--- src/rtl/retospect_bs_pkg.sv ---
// rtl/retospect_bs_pkg.sv - shared types, defaults and CRC step for the bitstream loader
package retospect_bs_pkg;

  localparam int CLOCKBOX_BITS = 48;
  localparam int CELL_BITS     = 18;
  localparam int NUM_CELLS     = 50;

  // Full chain: clockbox registers first, then the cell array.
  localparam int         DEFAULT_CHAIN_BITS = CLOCKBOX_BITS + CELL_BITS * NUM_CELLS;
  localparam logic [7:0] DEFAULT_CRC_POLY   = 8'h07;

  typedef enum logic [2:0] {
    IDLE  = 3'd0,
    FETCH = 3'd1,
    SHIFT = 3'd2,
    CHECK = 3'd3,
    ARM   = 3'd4
  } state_t;

  // One MSB-first serial CRC-8 step.
  function automatic logic [7:0] crc8_step(
    input logic [7:0] crc_in,
    input logic       bit_in,
    input logic [7:0] poly
  );
    logic fb;
    fb = crc_in[7] ^ bit_in;
    return {crc_in[6:0], 1'b0} ^ (fb ? poly : 8'h00);
  endfunction

endpackage

--- src/rtl/retospect_crc8_serial.sv ---
// rtl/retospect_crc8_serial.sv - bit-serial CRC-8 accumulator, init 0, no final xor
module retospect_crc8_serial
  import retospect_bs_pkg::*;
#(
  parameter logic [7:0] POLY = DEFAULT_CRC_POLY
) (
  input  logic       clk,
  input  logic       rst_n,
  input  logic       clr,
  input  logic       en,
  input  logic       bit_in,
  output logic [7:0] crc
);

  always_ff @(posedge clk or negedge rst_n) begin
    if (!rst_n) begin
      crc <= 8'h00;
    end else if (clr) begin
      crc <= 8'h00;
    end else if (en) begin
      crc <= crc8_step(crc, bit_in, POLY);
    end
  end

endmodule

--- src/rtl/retospect_bs_loader.sv ---
// rtl/retospect_bs_loader.sv - byte-wide loader serialising config bytes onto the chain
module retospect_bs_loader
  import retospect_bs_pkg::*;
#(
  parameter int         CHAIN_BITS = DEFAULT_CHAIN_BITS,
  parameter logic [7:0] CRC_POLY   = DEFAULT_CRC_POLY
) (
  input  logic       clk,
  input  logic       rst_n,
  input  logic       start,
  input  logic [7:0] byte_in,
  input  logic       byte_valid,
  output logic       byte_ready,
  output logic       config_en,
  output logic       bs_out,
  output logic       reset_nn,
  output logic       busy,
  output logic       done,
  output logic       crc_ok
);

  localparam int BW = $clog2(CHAIN_BITS + 1);

  state_t          r_state;
  state_t          w_next;
  logic [7:0]      r_shreg;
  logic [3:0]      r_cnt;
  logic [BW-1:0]   r_bits_sent;
  logic            r_done;
  logic            r_crc_ok;

  logic [7:0]      w_crc;
  logic [31:0]     w_remain;
  logic [3:0]      w_first_cnt;
  logic            w_start_go;
  logic            w_shift_en;
  logic            w_last_bit;
  logic            w_chain_full;
  logic            w_crc_match;

  assign w_start_go   = (r_state == IDLE) && start;
  assign w_shift_en   = (r_state == SHIFT);
  assign w_last_bit   = (r_cnt == 4'd1);
  assign w_chain_full = ((32'(r_bits_sent) + 32'd1) == 32'(CHAIN_BITS));
  assign w_crc_match  = (byte_in == w_crc);

  // The final byte may carry fewer than 8 chain bits; its upper bits are dropped.
  assign w_remain    = 32'(CHAIN_BITS) - 32'(r_bits_sent);
  assign w_first_cnt = (w_remain < 32'd8) ? w_remain[3:0] : 4'd8;

  always_ff @(posedge clk or negedge rst_n) begin
    if (!rst_n) begin
      r_state <= IDLE;
    end else begin
      r_state <= w_next;
    end
  end

  always_comb begin
    w_next = r_state;
    case (r_state)
      IDLE:    if (start)      w_next = FETCH;
      FETCH:   if (byte_valid) w_next = SHIFT;
      SHIFT:   if (w_last_bit) w_next = w_chain_full ? CHECK : FETCH;
      CHECK:   if (byte_valid) w_next = w_crc_match ? ARM : IDLE;
      ARM:                     w_next = IDLE;
      default:                 w_next = IDLE;
    endcase
  end

  always_comb begin
    byte_ready = 1'b0;
    config_en  = 1'b0;
    bs_out     = 1'b0;
    reset_nn   = 1'b0;
    busy       = (r_state != IDLE);
    case (r_state)
      FETCH, CHECK: byte_ready = 1'b1;
      SHIFT: begin
        config_en = 1'b1;
        bs_out    = r_shreg[0];
      end
      ARM:     reset_nn = 1'b1;
      default: ;
    endcase
  end

  always_ff @(posedge clk or negedge rst_n) begin
    if (!rst_n) begin
      r_shreg     <= 8'h00;
      r_cnt       <= 4'd0;
      r_bits_sent <= '0;
      r_done      <= 1'b0;
      r_crc_ok    <= 1'b0;
    end else begin
      if (w_start_go) begin
        r_bits_sent <= '0;
        r_done      <= 1'b0;
        r_crc_ok    <= 1'b0;
      end
      if ((r_state == FETCH) && byte_valid) begin
        r_shreg <= byte_in;
        r_cnt   <= w_first_cnt;
      end
      if (w_shift_en) begin
        r_shreg     <= {1'b0, r_shreg[7:1]};
        r_cnt       <= r_cnt - 4'd1;
        r_bits_sent <= r_bits_sent + BW'(1);
      end
      if ((r_state == CHECK) && byte_valid) begin
        r_crc_ok <= w_crc_match;
        r_done   <= 1'b1;
      end
    end
  end

  assign done   = r_done;
  assign crc_ok = r_crc_ok;

  retospect_crc8_serial #(
    .POLY (CRC_POLY)
  ) u_crc (
    .clk    (clk),
    .rst_n  (rst_n),
    .clr    (w_start_go),
    .en     (w_shift_en),
    .bit_in (r_shreg[0]),
    .crc    (w_crc)
  );

endmodule

--- config.mk ---
export PLATFORM = ihp-sg13g2
export DESIGN_NAME = retospect_bs_loader
export DESIGN_NICKNAME = d
export VERILOG_FILES = /design/src/rtl/retospect_bs_pkg.sv /design/src/rtl/retospect_crc8_serial.sv /design/src/rtl/retospect_bs_loader.sv
export SDC_FILE = /design/constraint.sdc
export NUM_CORES = 1
export LEC_CHECK = 0
export BUFFER_PORTS_ARGS = -buffer_cell sg13g2_buf_1
export CORE_MARGIN = 25
export CORE_UTILIZATION = 45
export CTS_BUF_LIST = sg13g2_buf_2 sg13g2_buf_4 sg13g2_buf_8
export DETAILED_ROUTE_END_ITERATION = 8
export PLACE_DENSITY_LB_ADDON = 0.2
export SLEW_MARGIN = 20
export SYNTH_ARGS = -nofsm -noshare
export SYNTH_HDL_FRONTEND = slang
export SYNTH_SLANG_ARGS = --single-unit
--- constraint.sdc ---
create_clock -name clk -period 1.3 [get_ports clk]
set_input_delay 0.065 -clock clk [delete_from_list [all_inputs] [get_ports clk]]
set_output_delay 0.065 -clock clk [all_outputs]
set_load 0.03 [all_outputs]
Word-level counts from Yosys, hierarchy flattened
Cells that the tools add are included.
{"block": "word_totals", "regBits": 35, "latch_bits": 0, "mem_bits_rw": 0, "mem_bits_ro": 0, "inputBits": 12, "output_inout_bits": 7, "memories": 0}
{"block": "op_classes", "addsub": 4, "n_mul": 0, "n_div": 0, "order_cmp": 1, "eq_ne": 11, "shifts": 0, "n_mux": 24, "n_bitwise": 2, "n_reduce_logical": 10}
{"cell": "32-bit by 4-bit < comparator with 1-bit output, second input constant", "count": 1}
{"cell": "8-bit two-way mux", "count": 4}
{"cell": "10-bit two-way mux", "count": 2}
{"cell": "3-bit two-way mux", "count": 6}
{"cell": "4-bit two-way mux", "count": 3}
{"cell": "3-bit one-hot mux with 4 select lines", "count": 1}
{"cell": "10-bit by 1-bit adder with 11-bit output, second input constant", "count": 1}
{"cell": "11-bit by 10-bit equality test with 1-bit output, second input constant", "count": 1}
{"cell": "10-bit by 10-bit subtractor with 11-bit output, first input constant", "count": 1}
{"cell": "10-bit by 1-bit adder with 10-bit output, second input constant", "count": 1}
{"cell": "8-bit equality test", "count": 1}
{"cell": "2-bit != test, second input constant", "count": 4}
{"cell": "8-bit XOR", "count": 1}
{"cell": "1-bit two-way mux", "count": 7}
{"cell": "3-bit by 2-bit equality test with 1-bit output, second input constant", "count": 2}
{"cell": "2-bit nonzero test", "count": 3}
{"cell": "4-bit by 1-bit equality test with 1-bit output, second input constant", "count": 1}
{"cell": "4-bit AND reduction", "count": 1}
{"cell": "4-bit by 1-bit subtractor with 4-bit output, second input constant", "count": 1}
{"cell": "3-bit by 1-bit equality test with 1-bit output, second input constant", "count": 1}
{"cell": "3-bit equality test, second input constant", "count": 1}
{"cell": "1-bit logical AND", "count": 3}
{"cell": "3-bit zero test", "count": 1}
{"cell": "3-bit nonzero test", "count": 1}
{"cell": "other kinds (3)", "count": 3}

Logic depth before layout (Yosys ltp)
Gate-level depths: netlist of the first run.
{"block": "logic_depth", "ltp_word": 5, "mapped_depth": 8, "ltp_nobuf": 6}

Cells and area by module
A second synthesis of the first run with hierarchy kept.
{"block": "unflattened", "hier_cells": 216, "area_unflattened_um2": 3509.0}
{"mod": "retospect_bs_loader", "instances": 1, "cells_each": 177, "area_each_um2": 2826.8, "seq_area_each_um2": 1322.7}
{"mod": "retospect_crc8_serial", "instances": 1, "cells_each": 39, "area_each_um2": 682.2, "seq_area_each_um2": 391.9}

Worst setup path after synthesis of the first run
Ideal clock, no wire load.
{"block": "synth_path", "path_kind": "flip-flop to flip-flop", "from": "register r_state[0]", "to": "register r_cnt[3]", "arrival_time_ps": 1052, "t_required_ps": 1181, "path_slack_ps": 129, "stages_incl_launch_ff": 7, "path_cell_list": "dfrbpq_1 -> nor2b_1 -> nand3_1 -> buf_2 -> nand2_1 -> o21ai_1 -> a21o_1"}
{"block": "synth_between", "elab_chain_cells": 3}
{"element": "start: declaration", "line": "retospect_bs_loader.sv:24", "text": "state_t r_state;"}
{"element": "start signal: assignment", "line": "retospect_bs_loader.sv:55", "text": "r_state <= w_next;"}
{"element": "3-bit by 1-bit equality test with 1-bit output", "line": "retospect_bs_loader.sv:101", "text": "if ((r_state == FETCH) && byte_valid) begin"}
{"element": "1-bit logical AND", "line": "retospect_bs_loader.sv:101"}
{"element": "2-bit nonzero test (no line)"}
{"element": "end signal: assignment", "line": "retospect_bs_loader.sv:103", "text": "r_cnt <= w_first_cnt;"}
{"element": "end signal: assignment", "line": "retospect_bs_loader.sv:107", "text": "r_cnt <= r_cnt - 4'd1;"}
{"element": "end: declaration", "line": "retospect_bs_loader.sv:27", "text": "logic [3:0] r_cnt;"}
Parallel ways exist; a longest one is shown, timed or not.
A chain may end at the register's enable or synchronous reset.

Worst setup path after layout of the first run
{"block": "layout_path", "from": "register r_state[0]", "to": "register r_bits_sent[7]"}
{"block": "layout_between", "elab_chain_cells": 3}
{"element": "3-bit zero test", "line": "retospect_bs_loader.sv:41", "text": "assign w_start_go = (r_state == IDLE) && start;"}
{"element": "1-bit logical AND", "line": "retospect_bs_loader.sv:41"}
{"element": "2-bit nonzero test (no line)"}
{"element": "end signal: assignment", "line": "retospect_bs_loader.sv:108", "text": "r_bits_sent <= r_bits_sent + BW'(1);"}
{"element": "end: declaration", "line": "retospect_bs_loader.sv:28", "text": "logic [BW-1:0] r_bits_sent;"}
Parallel ways exist; a longest one is shown, timed or not.

==> metrics.txt, run 1 <==
WL Metal2=3110 um; DP Wirelength=4580 um; # Taps=0; Max stage delay cell, worst path=dfrbpq_1; Max Root-Sink Buffers=2; Area Growth Syn to Fin=8.59%; buffer and inverter count on the worst path=3; antenna violations before repair=0; Setup CP Type=flip-flop to flip-flop; initial drt markers=between 100 and 150; Post-Layout Cell Count=approximately 260; CP peak stage delay=220 ps; VDD IR max=between 8 and 9 mV; Starting Density=0.480; clock-pin slew on the worst setup and hold paths=around 40 ps; status=finished, final reports clean; pins over their fanout limit=0; TNS Setup=0 ps; setup violators final=0; Syn Area/Cell=15.8 um^2; Metal3 routed WL=between 2000 and 3000 um; core footprint=7260 um^2; total number of vias=1597; Synthesized Nets=232; commonest non-fill, non-tap cells in the layout=35 x dfrbpq_1, 30 x buf_1, 29 x nor2_1; Die W=138 um; Seq/Total Area, Yosys=0.492; R2R cell count=7; WL Metal4=between 150 and 200 um; Worst Path Max Fanout=7; PwrDens=1060 nW/um^2; Slew headroom=0.899; Setup Fix Bufs, Post-CTS=0; CP endpoint kind=flip-flop; number of global-route vias before repair=between 1500 and 2000; most common cell after layout, fill and taps aside=dfrbpq_1; Final Max Tran Viols=0; worst slew pin tran=about 250 ps; Arr. time, crit path=1300 ps; final worst-path cycle share=0.920; first-pass GRT wire length=about 10000 um; RSZ-0062 raised after global routing=no; Top delay family on crit path=buffers and inverters; ant diodes=0; CTS buffer count=9; Levels on crit path=7; crit path cell chain=inv_1 -> nand3_1 -> buf_2 -> buf_1 -> nor2_1 -> nand3_1 -> o21ai_1; total I/O pin count=19; YS warnings=1; CTS sink cnt=35; clk root buf=buf_4; pin count of the biggest net entering global routing=9; Worst Setup Start Kind=flip-flop; Final nets=268; row count=22; MaxCap Viol Count=0; gr ovfl total=0; number of remaining DRC errors=0; Hold Path Depth=3; Final Skew=about 5.2 ps; Synth Cell Area=approximately 3500 um^2; vias per inst=6.17; P_leak=228 nW; placed cell count=245; CTS tree=built; drt wl/cell=approximately 23 um; most used cell, CP=nand3_1; Distinct cells, synth=29; Hold Fails Final Rpt=0; Peak Freq=0.836 GHz; min Tclk post-route=1200 ps; total track usage=0.0455; FF+latch count, synth=35; die height=138 um; Critical Path RT=approximately 1400 ps; share of layout cells above drive strength 1=0.0695; Placer Congestion=0.489; HP Class=primary input to flip-flop; worst skew pair latency=approximately 230 ps; port bufs=18; hold buffers post-CTS=0; Pre-antenna DRT Iters=6; dominant synthesized flop cell=dfrbpq_1; Top Layer Used=Metal4; FF-to-FF setup slack=100 ps; # H-tree levels=3; post-route ant nets=0; final WL=5990 um; Die ar.=approximately 19000 um^2; Synth Instances=220
-- worst min-delay path: cells and delay by family --
kind                   cells  cell delay [ps]
AND/OR/NAND/NOR            2              110
buffers and inverters      1               70
-- path summary, 6_finish.rpt --
path / start / endpoint
setup reg to reg: r_state[0]$_DFFE_PN0P_ / r_bits_sent[7]$_DFFE_PN0P_
hold reg to reg: crc_ok$_DFFE_PN0P_ / crc_ok$_DFFE_PN0P_
min in group asynchronous: rst_n / r_bits_sent[2]$_DFFE_PN0P_
setup / recovery: r_state[0]$_DFFE_PN0P_ / r_bits_sent[7]$_DFFE_PN0P_
max in group asynchronous: rst_n / r_state[2]$_DFFE_PN0P_
hold / removal: byte_in[6] / r_shreg[6]$_DFFE_PN0P_
-- cells in the mapped netlist (all sizes together), types with 4 or more instances --
library cell	count	area share
nor2	29	0.060
o21ai	21	0.055
nor3	14	0.039
nand2	16	0.033
nand3	18	0.047
xor2	12	0.050
inv	17	0.028
a21oi	10	0.026
a21o	8	0.029
dfrbpq	35	0.49
buf	10	0.036
and2	4	0.010
-- metal layers --
metal | GRT usage | vias to the layer above
Metal1 | - | 853
Metal2 | 0.114 | 702
Metal3 | 0.0723 | 42
Metal4 | 0 | 0
Metal5 | 0 | -
-- where the power goes --
part           switching (mW)  internal, mW  total, mW
clock                   0.260         0.265      0.525
combinational           0.707         0.491       1.20
sequential              0.243          2.03       2.27
-- registers in the layout, summed over array words and instances, names as in the netlist --
register / cells
r_bits_sent: 10
r_shreg: 8
u_crc.crc: 8
r_cnt: 4
r_state: 3
crc_ok: 1
done: 1
-- area by class of cell --
class,count,area [um^2]
inverter,17,98.0
clock inverter,5,27.2
sequential,35,1710
clock buffer,9,131
fill,441,3480
multi-input combinational,158,1540
timing repair buffer,35,269
-- through the flow --
stage	cell area (um^2)	hold WS [ps]	setup slack, ps	util	total power, mW
global route	3780	33.7	1.89	0.521	4.26
detailed placement	3620	283	123	0.499	3.48
floorplan	3480	162	129	-	3.21
global placement	3620	278	135	0.499	3.46
finish	3780	45.5	104	0.521	4.00
CTS	3780	38.6	63.0	0.520	4.01
-- repair_timing --
item / in CTS / in global routing
setup endpoints to repair: 0 / 1
hold endpoints to repair: 0 / 0
gates resized for setup: 0 / 2
-- cell families (layout without fill, tap and decap cells) --
kind of cell,count (synthesis),in the layout,synth area share
DFF,35,35,0.492
AOI/OAI and AO/OA,43,43,0.123
buffers and inverters,27,66,0.0646
and+or+nand+nor,98,98,0.246
muxes,3,3,0.0156
xor gates and xnor gates,14,14,0.0583
No activity file was read; power rests on OpenSTA's default activity.
==> run 2: changes to the inputs <==
--- a/config.mk
+++ b/config.mk
@@ -5,12 +5,14 @@
 export SDC_FILE = /design/constraint.sdc
 export NUM_CORES = 1
 export LEC_CHECK = 0
+export ABC_AREA = 1
 export BUFFER_PORTS_ARGS = -buffer_cell sg13g2_buf_1
 export CORE_MARGIN = 25
 export CORE_UTILIZATION = 45
 export CTS_BUF_LIST = sg13g2_buf_2 sg13g2_buf_4 sg13g2_buf_8
 export DETAILED_ROUTE_END_ITERATION = 8
 export PLACE_DENSITY_LB_ADDON = 0.2
+export SETUP_SLACK_MARGIN = 0.05
 export SLEW_MARGIN = 20
 export SYNTH_ARGS = -nofsm -noshare
 export SYNTH_HDL_FRONTEND = slang
==> run 2 against run 1 <==
Effect of this change: cell area fell by 0.29%; synthesized cell count rose by 2.3%; first-iteration DRC count fell by 37%; cell count rose by 5.8%; critical path depth rose by 3; maximum frequency rose by 3.9%; area after synthesis fell by 3.7%; combinational power rose by 4%; global-route usage rose by 0.069 points; power fell by 2.3%; wire length fell by 3.1%.
==> metrics.txt, run 2 <==
status=finished, final reports clean; gr ovfl total=0 (unchanged); final WL=5810 um (-3.1%); P_leak=222 nW (-2.5%); Hold Path Depth=3 (unchanged); Synth Cell Area=3350 um^2 (-3.7%); Worst Min Path Start=byte_in[7]; Die W=136 um (-1.2%); Synthesized Nets=237 (+2.2%); port bufs=18 (unchanged); top cells by count, synth=37 x inv_1, 35 x dfrbpq_1, 30 x nand2_1; Total Power=3.90 mW (-2.3%); TNS Setup=0 ps (unchanged); Hold Fails Final Rpt=0 (unchanged); number of remaining DRC errors=0 (unchanged); MaxCap Viol Count=0 (unchanged); Seq/Total Area, Yosys=0.511 (+0.0189); dominant synthesized flop cell=dfrbpq_1; number of global-route vias before repair=1610 (+0.44%); die height=136 um (-1.2%); Slew headroom=0.914 (+0.0147); antenna violations before repair=0 (unchanged); # H-tree levels=3 (unchanged); ant diodes=0 (unchanged); top cells by area, synth=dfrbpq_1 51%, o21ai_1 6.8%, nand2_1 6.5%, inv_1 6.0%, nand3_1 5.1%; Largest register FFs=10 (unchanged); worst skew pair latency=230 ps (about the same); setup violators final=0 (unchanged); share of layout cells above drive strength 1=0.106 (+0.0363); initial drt markers=66 (-37%); CP Launch Point=r_state[2]$_DFFE_PN0P_; Synth Instances=225 (+2.3%); cell taking the most area after synthesis=dfrbpq_1; worst slew pin tran=215 ps (-36.9 ps); core footprint=7110 um^2 (-2.2%); RSZ-0062 raised after global routing=yes; Starting Density=0.472 (-0.00735); most common cell after layout, fill and taps aside=inv_1; PwrDens=1030 nW/um^2 (-2.0%); Critical Path RT=1410 ps (about the same); Worst Setup Start Kind=flip-flop; Peak Freq=0.869 GHz (+3.9%); R2R Path Start=r_state[2]$_DFFE_PN0P_; Worst Path Max Fanout=7 (unchanged); clk root buf=buf_4; Final nets=283 (+5.6%); total number of vias=1578 (-1.2%); Hold Slack=41.3 ps (-4.21 ps); total track usage=0.0462 (+0.000687); CTS buffer count=9 (unchanged); row count=22 (unchanged); Area Growth Syn to Fin=12.4%; biggest regs=r_bits_sent (10), r_shreg (8), u_crc.crc (8); Setup CP Type=flip-flop to flip-flop; min Tclk post-route=1150 ps (-45.1 ps); clock-pin slew on the worst setup and hold paths=40 ps (about the same); vias per inst=5.76 (-6.6%); total I/O pin count=19 (unchanged); drt wl/cell=21.2 um (-8.4%); pin count of the biggest net entering global routing=9 (unchanged); FF-to-FF setup slack=150 ps (+50 ps); YS warnings=1 (unchanged); CP endpoint kind=flip-flop; count leader, synth=inv_1; Arr. time, crit path=1260 ps (-40 ps); Distinct cells, synth=23 (-21%); # Taps=0 (unchanged); first-pass GRT wire length=9270 um (-5.0%); Syn Area/Cell=14.9 um^2 (-5.8%); fill count=416 (-5.7%); VDD IR max=9.80 mV (+21%); post-route ant nets=0 (unchanged); Final Max Tran Viols=0 (unchanged); Pre-antenna DRT Iters=4 (-2); Die ar.=18600 um^2 (-2.4%); reg2reg end=r_state[1]$_DFFE_PN0P_; Synth top area share=0.511 (+0.0189); CTS tree=built; Most flops, register=r_bits_sent; DP Wirelength=4500 um (-1.9%); Final Skew=5.80 ps (+0.569 ps); commonest non-fill, non-tap cells in the layout=42 x inv_1, 34 x dfrbpq_1, 31 x buf_1; CTS sink cnt=35 (unchanged); R2R cell count=10 (+3); hold buffers post-CTS=0 (unchanged); HP Class=primary input to flip-flop; final worst-path cycle share=0.886 (-0.0347); FF+latch count, synth=35 (unchanged); pins over their fanout limit=0 (unchanged); Setup crit end=r_state[1]$_DFFE_PN0P_; Max Root-Sink Buffers=2 (unchanged); Placer Congestion=0.476 (-2.7%)
run 2: worst max-delay path: stages, from the launching register on:
cell and delay (ps):
dfrbpq_1 220, nor2_2 60, inv_1 60, nor2_2 70, buf_1 80, buf_2 110
o21ai_1 60, nand3_1 160, nor2_1 80, nor2b_1 110, nor2b_1 30
run 2: repair_timing:
| item | CTS | global route |
|---|---|---|
| setup endpoints to repair | 1 | 7 |
| gates cloned | 0 | 0 |
| resized for setup | 1 | 6 |
| pin swaps | 0 | 6 |
| setup buffers | 0 | 6 |
run 2: layout make-up:
type                    count  area (um^2)  share of cell area
clock buffers               9          131              0.0346
clock inverters             5         27.2             0.00722
inverters                  40          223              0.0592
multi-input cells         146         1370               0.364
flip-flops and latches     35         1720               0.455
repair buffers             39          303              0.0803
run 2: worst min path at each step:
| stage | endpoint |
|---|---|
| after floorplan | crc_ok$_DFFE_PN0P_ |
| after global placement | r_shreg[3]$_DFFE_PN0P_ |
| after detailed placement | r_shreg[7]$_DFFE_PN0P_ |
| after CTS | r_shreg[7]$_DFFE_PN0P_ |
| after global routing | r_shreg[1]$_DFFE_PN0P_ |
| final | r_shreg[7]$_DFFE_PN0P_ |
run 2: through the flow:
step                cells   util  setup WS, ps  area (um^2)
floorplan             225      -           186         3350
global placement      254  0.500           138         3550
detailed placement    254  0.500           126         3550
CTS                   268  0.522          52.8         3710
global route          274  0.531          11.6         3770
finish                274  0.531           149         3770
run 2: cells by family (layout without fill, tap and decap cells):
group | after synthesis | in the layout | share of synthesized area
buf+inv | 44 | 93 | 0.0800
xor+xnor | 10 | 10 | 0.0433
compound gates | 45 | 45 | 0.136
flops | 35 | 35 | 0.511
simple gates | 91 | 91 | 0.230
run 2: routing by layer:
layer / wire, um / GRT usage
Metal5: 0 / 0
Metal3: 2620 / 0.0733
Metal4: 105 / 0
Metal2: 3080 / 0.117
run 2: power breakdown:
group	internal, mW	switching (mW)	total (mW)
clock network	0.265	0.258	0.523
logic	0.450	0.803	1.25
registers	1.99	0.139	2.13
==> run 3: changes to the inputs <==
--- a/config.mk
+++ b/config.mk
@@ -5,13 +5,11 @@
 export SDC_FILE = /design/constraint.sdc
 export NUM_CORES = 1
 export LEC_CHECK = 0
-export ABC_AREA = 1
 export BUFFER_PORTS_ARGS = -buffer_cell sg13g2_buf_1
 export CORE_MARGIN = 25
 export CORE_UTILIZATION = 45
 export CTS_BUF_LIST = sg13g2_buf_2 sg13g2_buf_4 sg13g2_buf_8
 export DETAILED_ROUTE_END_ITERATION = 8
-export PLACE_DENSITY_LB_ADDON = 0.2
 export SETUP_SLACK_MARGIN = 0.05
 export SLEW_MARGIN = 20
 export SYNTH_ARGS = -nofsm -noshare
==> run 3 against run 2 <==
Effect of this change: clock skew decreased by 2.5 ps; maximum frequency is 1.2% lower; utilization fell by 0.99 points.
==> metrics.txt, run 3 (synthesis results as in run 1) <==
ant diodes=0 (unchanged); Final nets=269 (-4.9%); clk root buf=buf_4; Largest register FFs=10 (unchanged); # Taps=0 (unchanged); buffer and inverter count on the worst path=0 (-3); MaxCap Viol Count=0 (unchanged); final WL=5760 um (-0.72%); most used cell, CP=a21o_1; Max Root-Sink Buffers=2 (unchanged); share of layout cells above drive strength 1=0.0692 (-0.0366); Worst Setup Start Kind=flip-flop; total number of vias=1545 (-2.1%); Finished Core Util=0.521 (-0.00992); drt wl/cell=22.2 um (+4.6%); Die W=138 um (+1.2%); Max stage delay cell, worst path=dfrbpq_1; pin count of the biggest net entering global routing=9 (unchanged); Starting Density=0.480 (+0.00735); Setup CP Type=flip-flop to flip-flop; row count=22 (unchanged); Final Skew=3.34 ps (-2.46 ps); Die ar.=19000 um^2 (+2.4%); Pre-antenna DRT Iters=4 (unchanged); WL Metal4=42 um (-60%); CTS buffer count=9 (unchanged); Slew headroom=0.900 (-0.0136); FF+latch area=1710 um^2 (-0.11%); DP Wirelength=4450 um (-1.1%); worst skew pair latency=220 ps (about the same); antenna violations before repair=0 (unchanged); biggest regs=r_bits_sent (10), r_shreg (8), u_crc.crc (8); port bufs=18 (unchanged); status=finished, final reports clean; Placer Congestion=0.456 (-4.2%); clock-pin slew on the worst setup and hold paths=40 ps (about the same); Peak Freq=0.858 GHz (-1.2%); Hold Fails Final Rpt=0 (unchanged); total I/O pin count=19 (unchanged); post-route ant nets=0 (unchanged); Metal3 routed WL=2670 um (+1.7%); pins over their fanout limit=0 (unchanged); Metal2 usage in global routing=0.109 (-0.00770); Setup Fix Bufs, Post-CTS=0 (unchanged); WL Metal2=3050 um (-0.78%); core footprint=7260 um^2 (+2.2%); # H-tree levels=3 (unchanged); PwrDens=1050 nW/um^2 (+1.2%); gr ovfl total=0 (unchanged); fill count=443 (+6.5%); Critical Path RT=1410 ps (about the same); CTS sink cnt=35 (unchanged); number of remaining DRC errors=0 (unchanged); CP endpoint kind=flip-flop; Final Max Tran Viols=0 (unchanged); most common cell after layout, fill and taps aside=dfrbpq_1; Area Growth Syn to Fin=8.65%; crit path cell chain=and4_2 -> and4_1 -> nand2_1 -> a21o_1 -> a21o_1; P_leak=229 nW (+3.1%); worst slew pin tran=250 ps (+34.1 ps); total track usage=0.0438 (-0.00243); CP peak stage delay=260 ps (+40 ps); initial drt markers=102 (+55%); Most flops, register=r_bits_sent; RSZ-0062 raised after global routing=no; final worst-path cycle share=0.897 (+0.0111); min Tclk post-route=1170 ps (+14.4 ps); setup violators final=0 (unchanged); HP Class=primary input to flip-flop; CTS tree=built; Metal4 GRT Util=0 (unchanged); VDD IR max=8.23 mV (-16%); commonest non-fill, non-tap cells in the layout=35 x dfrbpq_1, 31 x buf_1, 29 x nor2_1; Arr. time, crit path=1280 ps (+20 ps); Top delay family on crit path=simple AND/OR/NAND/NOR gates; number of global-route vias before repair=1637 (+1.7%); routing usage on Metal3=0.0705 (-0.00288); GR peak layer=Metal2; first-pass GRT wire length=9450 um (+1.9%); TNS Setup=0 ps (unchanged); Worst Path Max Fanout=8 (+1); vias per inst=5.94 (+3.2%); die height=138 um (+1.2%); area occupied by multi-input gates=1540 um^2 (+13%)
run 3: path summary, 6_finish.rpt:
kind                       depth (start not counted)  slack, ps                          to                       start
max in group asynchronous                          3        790        r_cnt[2]$_DFFE_PN0P_                       rst_n
hold reg to reg                                    2        300          crc_ok$_DFFE_PN0P_          crc_ok$_DFFE_PN0P_
setup / recovery                                   5        130  r_bits_sent[8]$_DFFE_PN0P_  r_bits_sent[1]$_DFFE_PN0P_
hold / removal                                     3         50      r_shreg[0]$_DFFE_PN0P_                  byte_in[0]
setup reg to reg                                   5        130  r_bits_sent[8]$_DFFE_PN0P_  r_bits_sent[1]$_DFFE_PN0P_
min in group asynchronous                          1        160  r_bits_sent[5]$_DFFE_PN0P_                       rst_n
run 3: timing repair:
item,in CTS,in global routing
hold buffers,0,0
setup endpoints to repair,0,1
endpoints found under the hold margin,0,0
resized for setup,0,1
run 3: worst min-delay path, stage by stage:
cell    delay (ps)
buf_1           70
nor2_1          70
nor3_1          50
run 3: area by class of cell:
type / instances / share of cell area
clock buffer: 9 / 0.0345
clock inverter: 5 / 0.00719
inverter: 17 / 0.0259
multi-input combinational: 158 / 0.408
sequential: 35 / 0.453
timing repair buffer: 36 / 0.0714
run 3: routing by layer:
layer | up-vias | share of wire
Metal4 | 0 | 0.0073
Metal5 | - | 0
Metal1 | 856 | -
Metal2 | 678 | 0.53
Metal3 | 11 | 0.46
run 3: power by group:
part	internal, mW	switching, mW
combinational	0.490	0.684
clock	0.265	0.259
sequential	2.03	0.236
run 3: stage by stage:
stage	hold slack [ps]	setup slack, ps	power [mW]	instances	cell area, um^2
6_report	53.6	134	3.96	260	3780
5_1_grt	27.9	56.2	4.22	260	3780
4_1_cts	38.0	118	3.99	260	3780
3_5_place_dp	279	148	3.46	246	3630
3_3_place_gp	273	182	3.45	246	3630
2_1_floorplan	162	129	3.21	220	3480
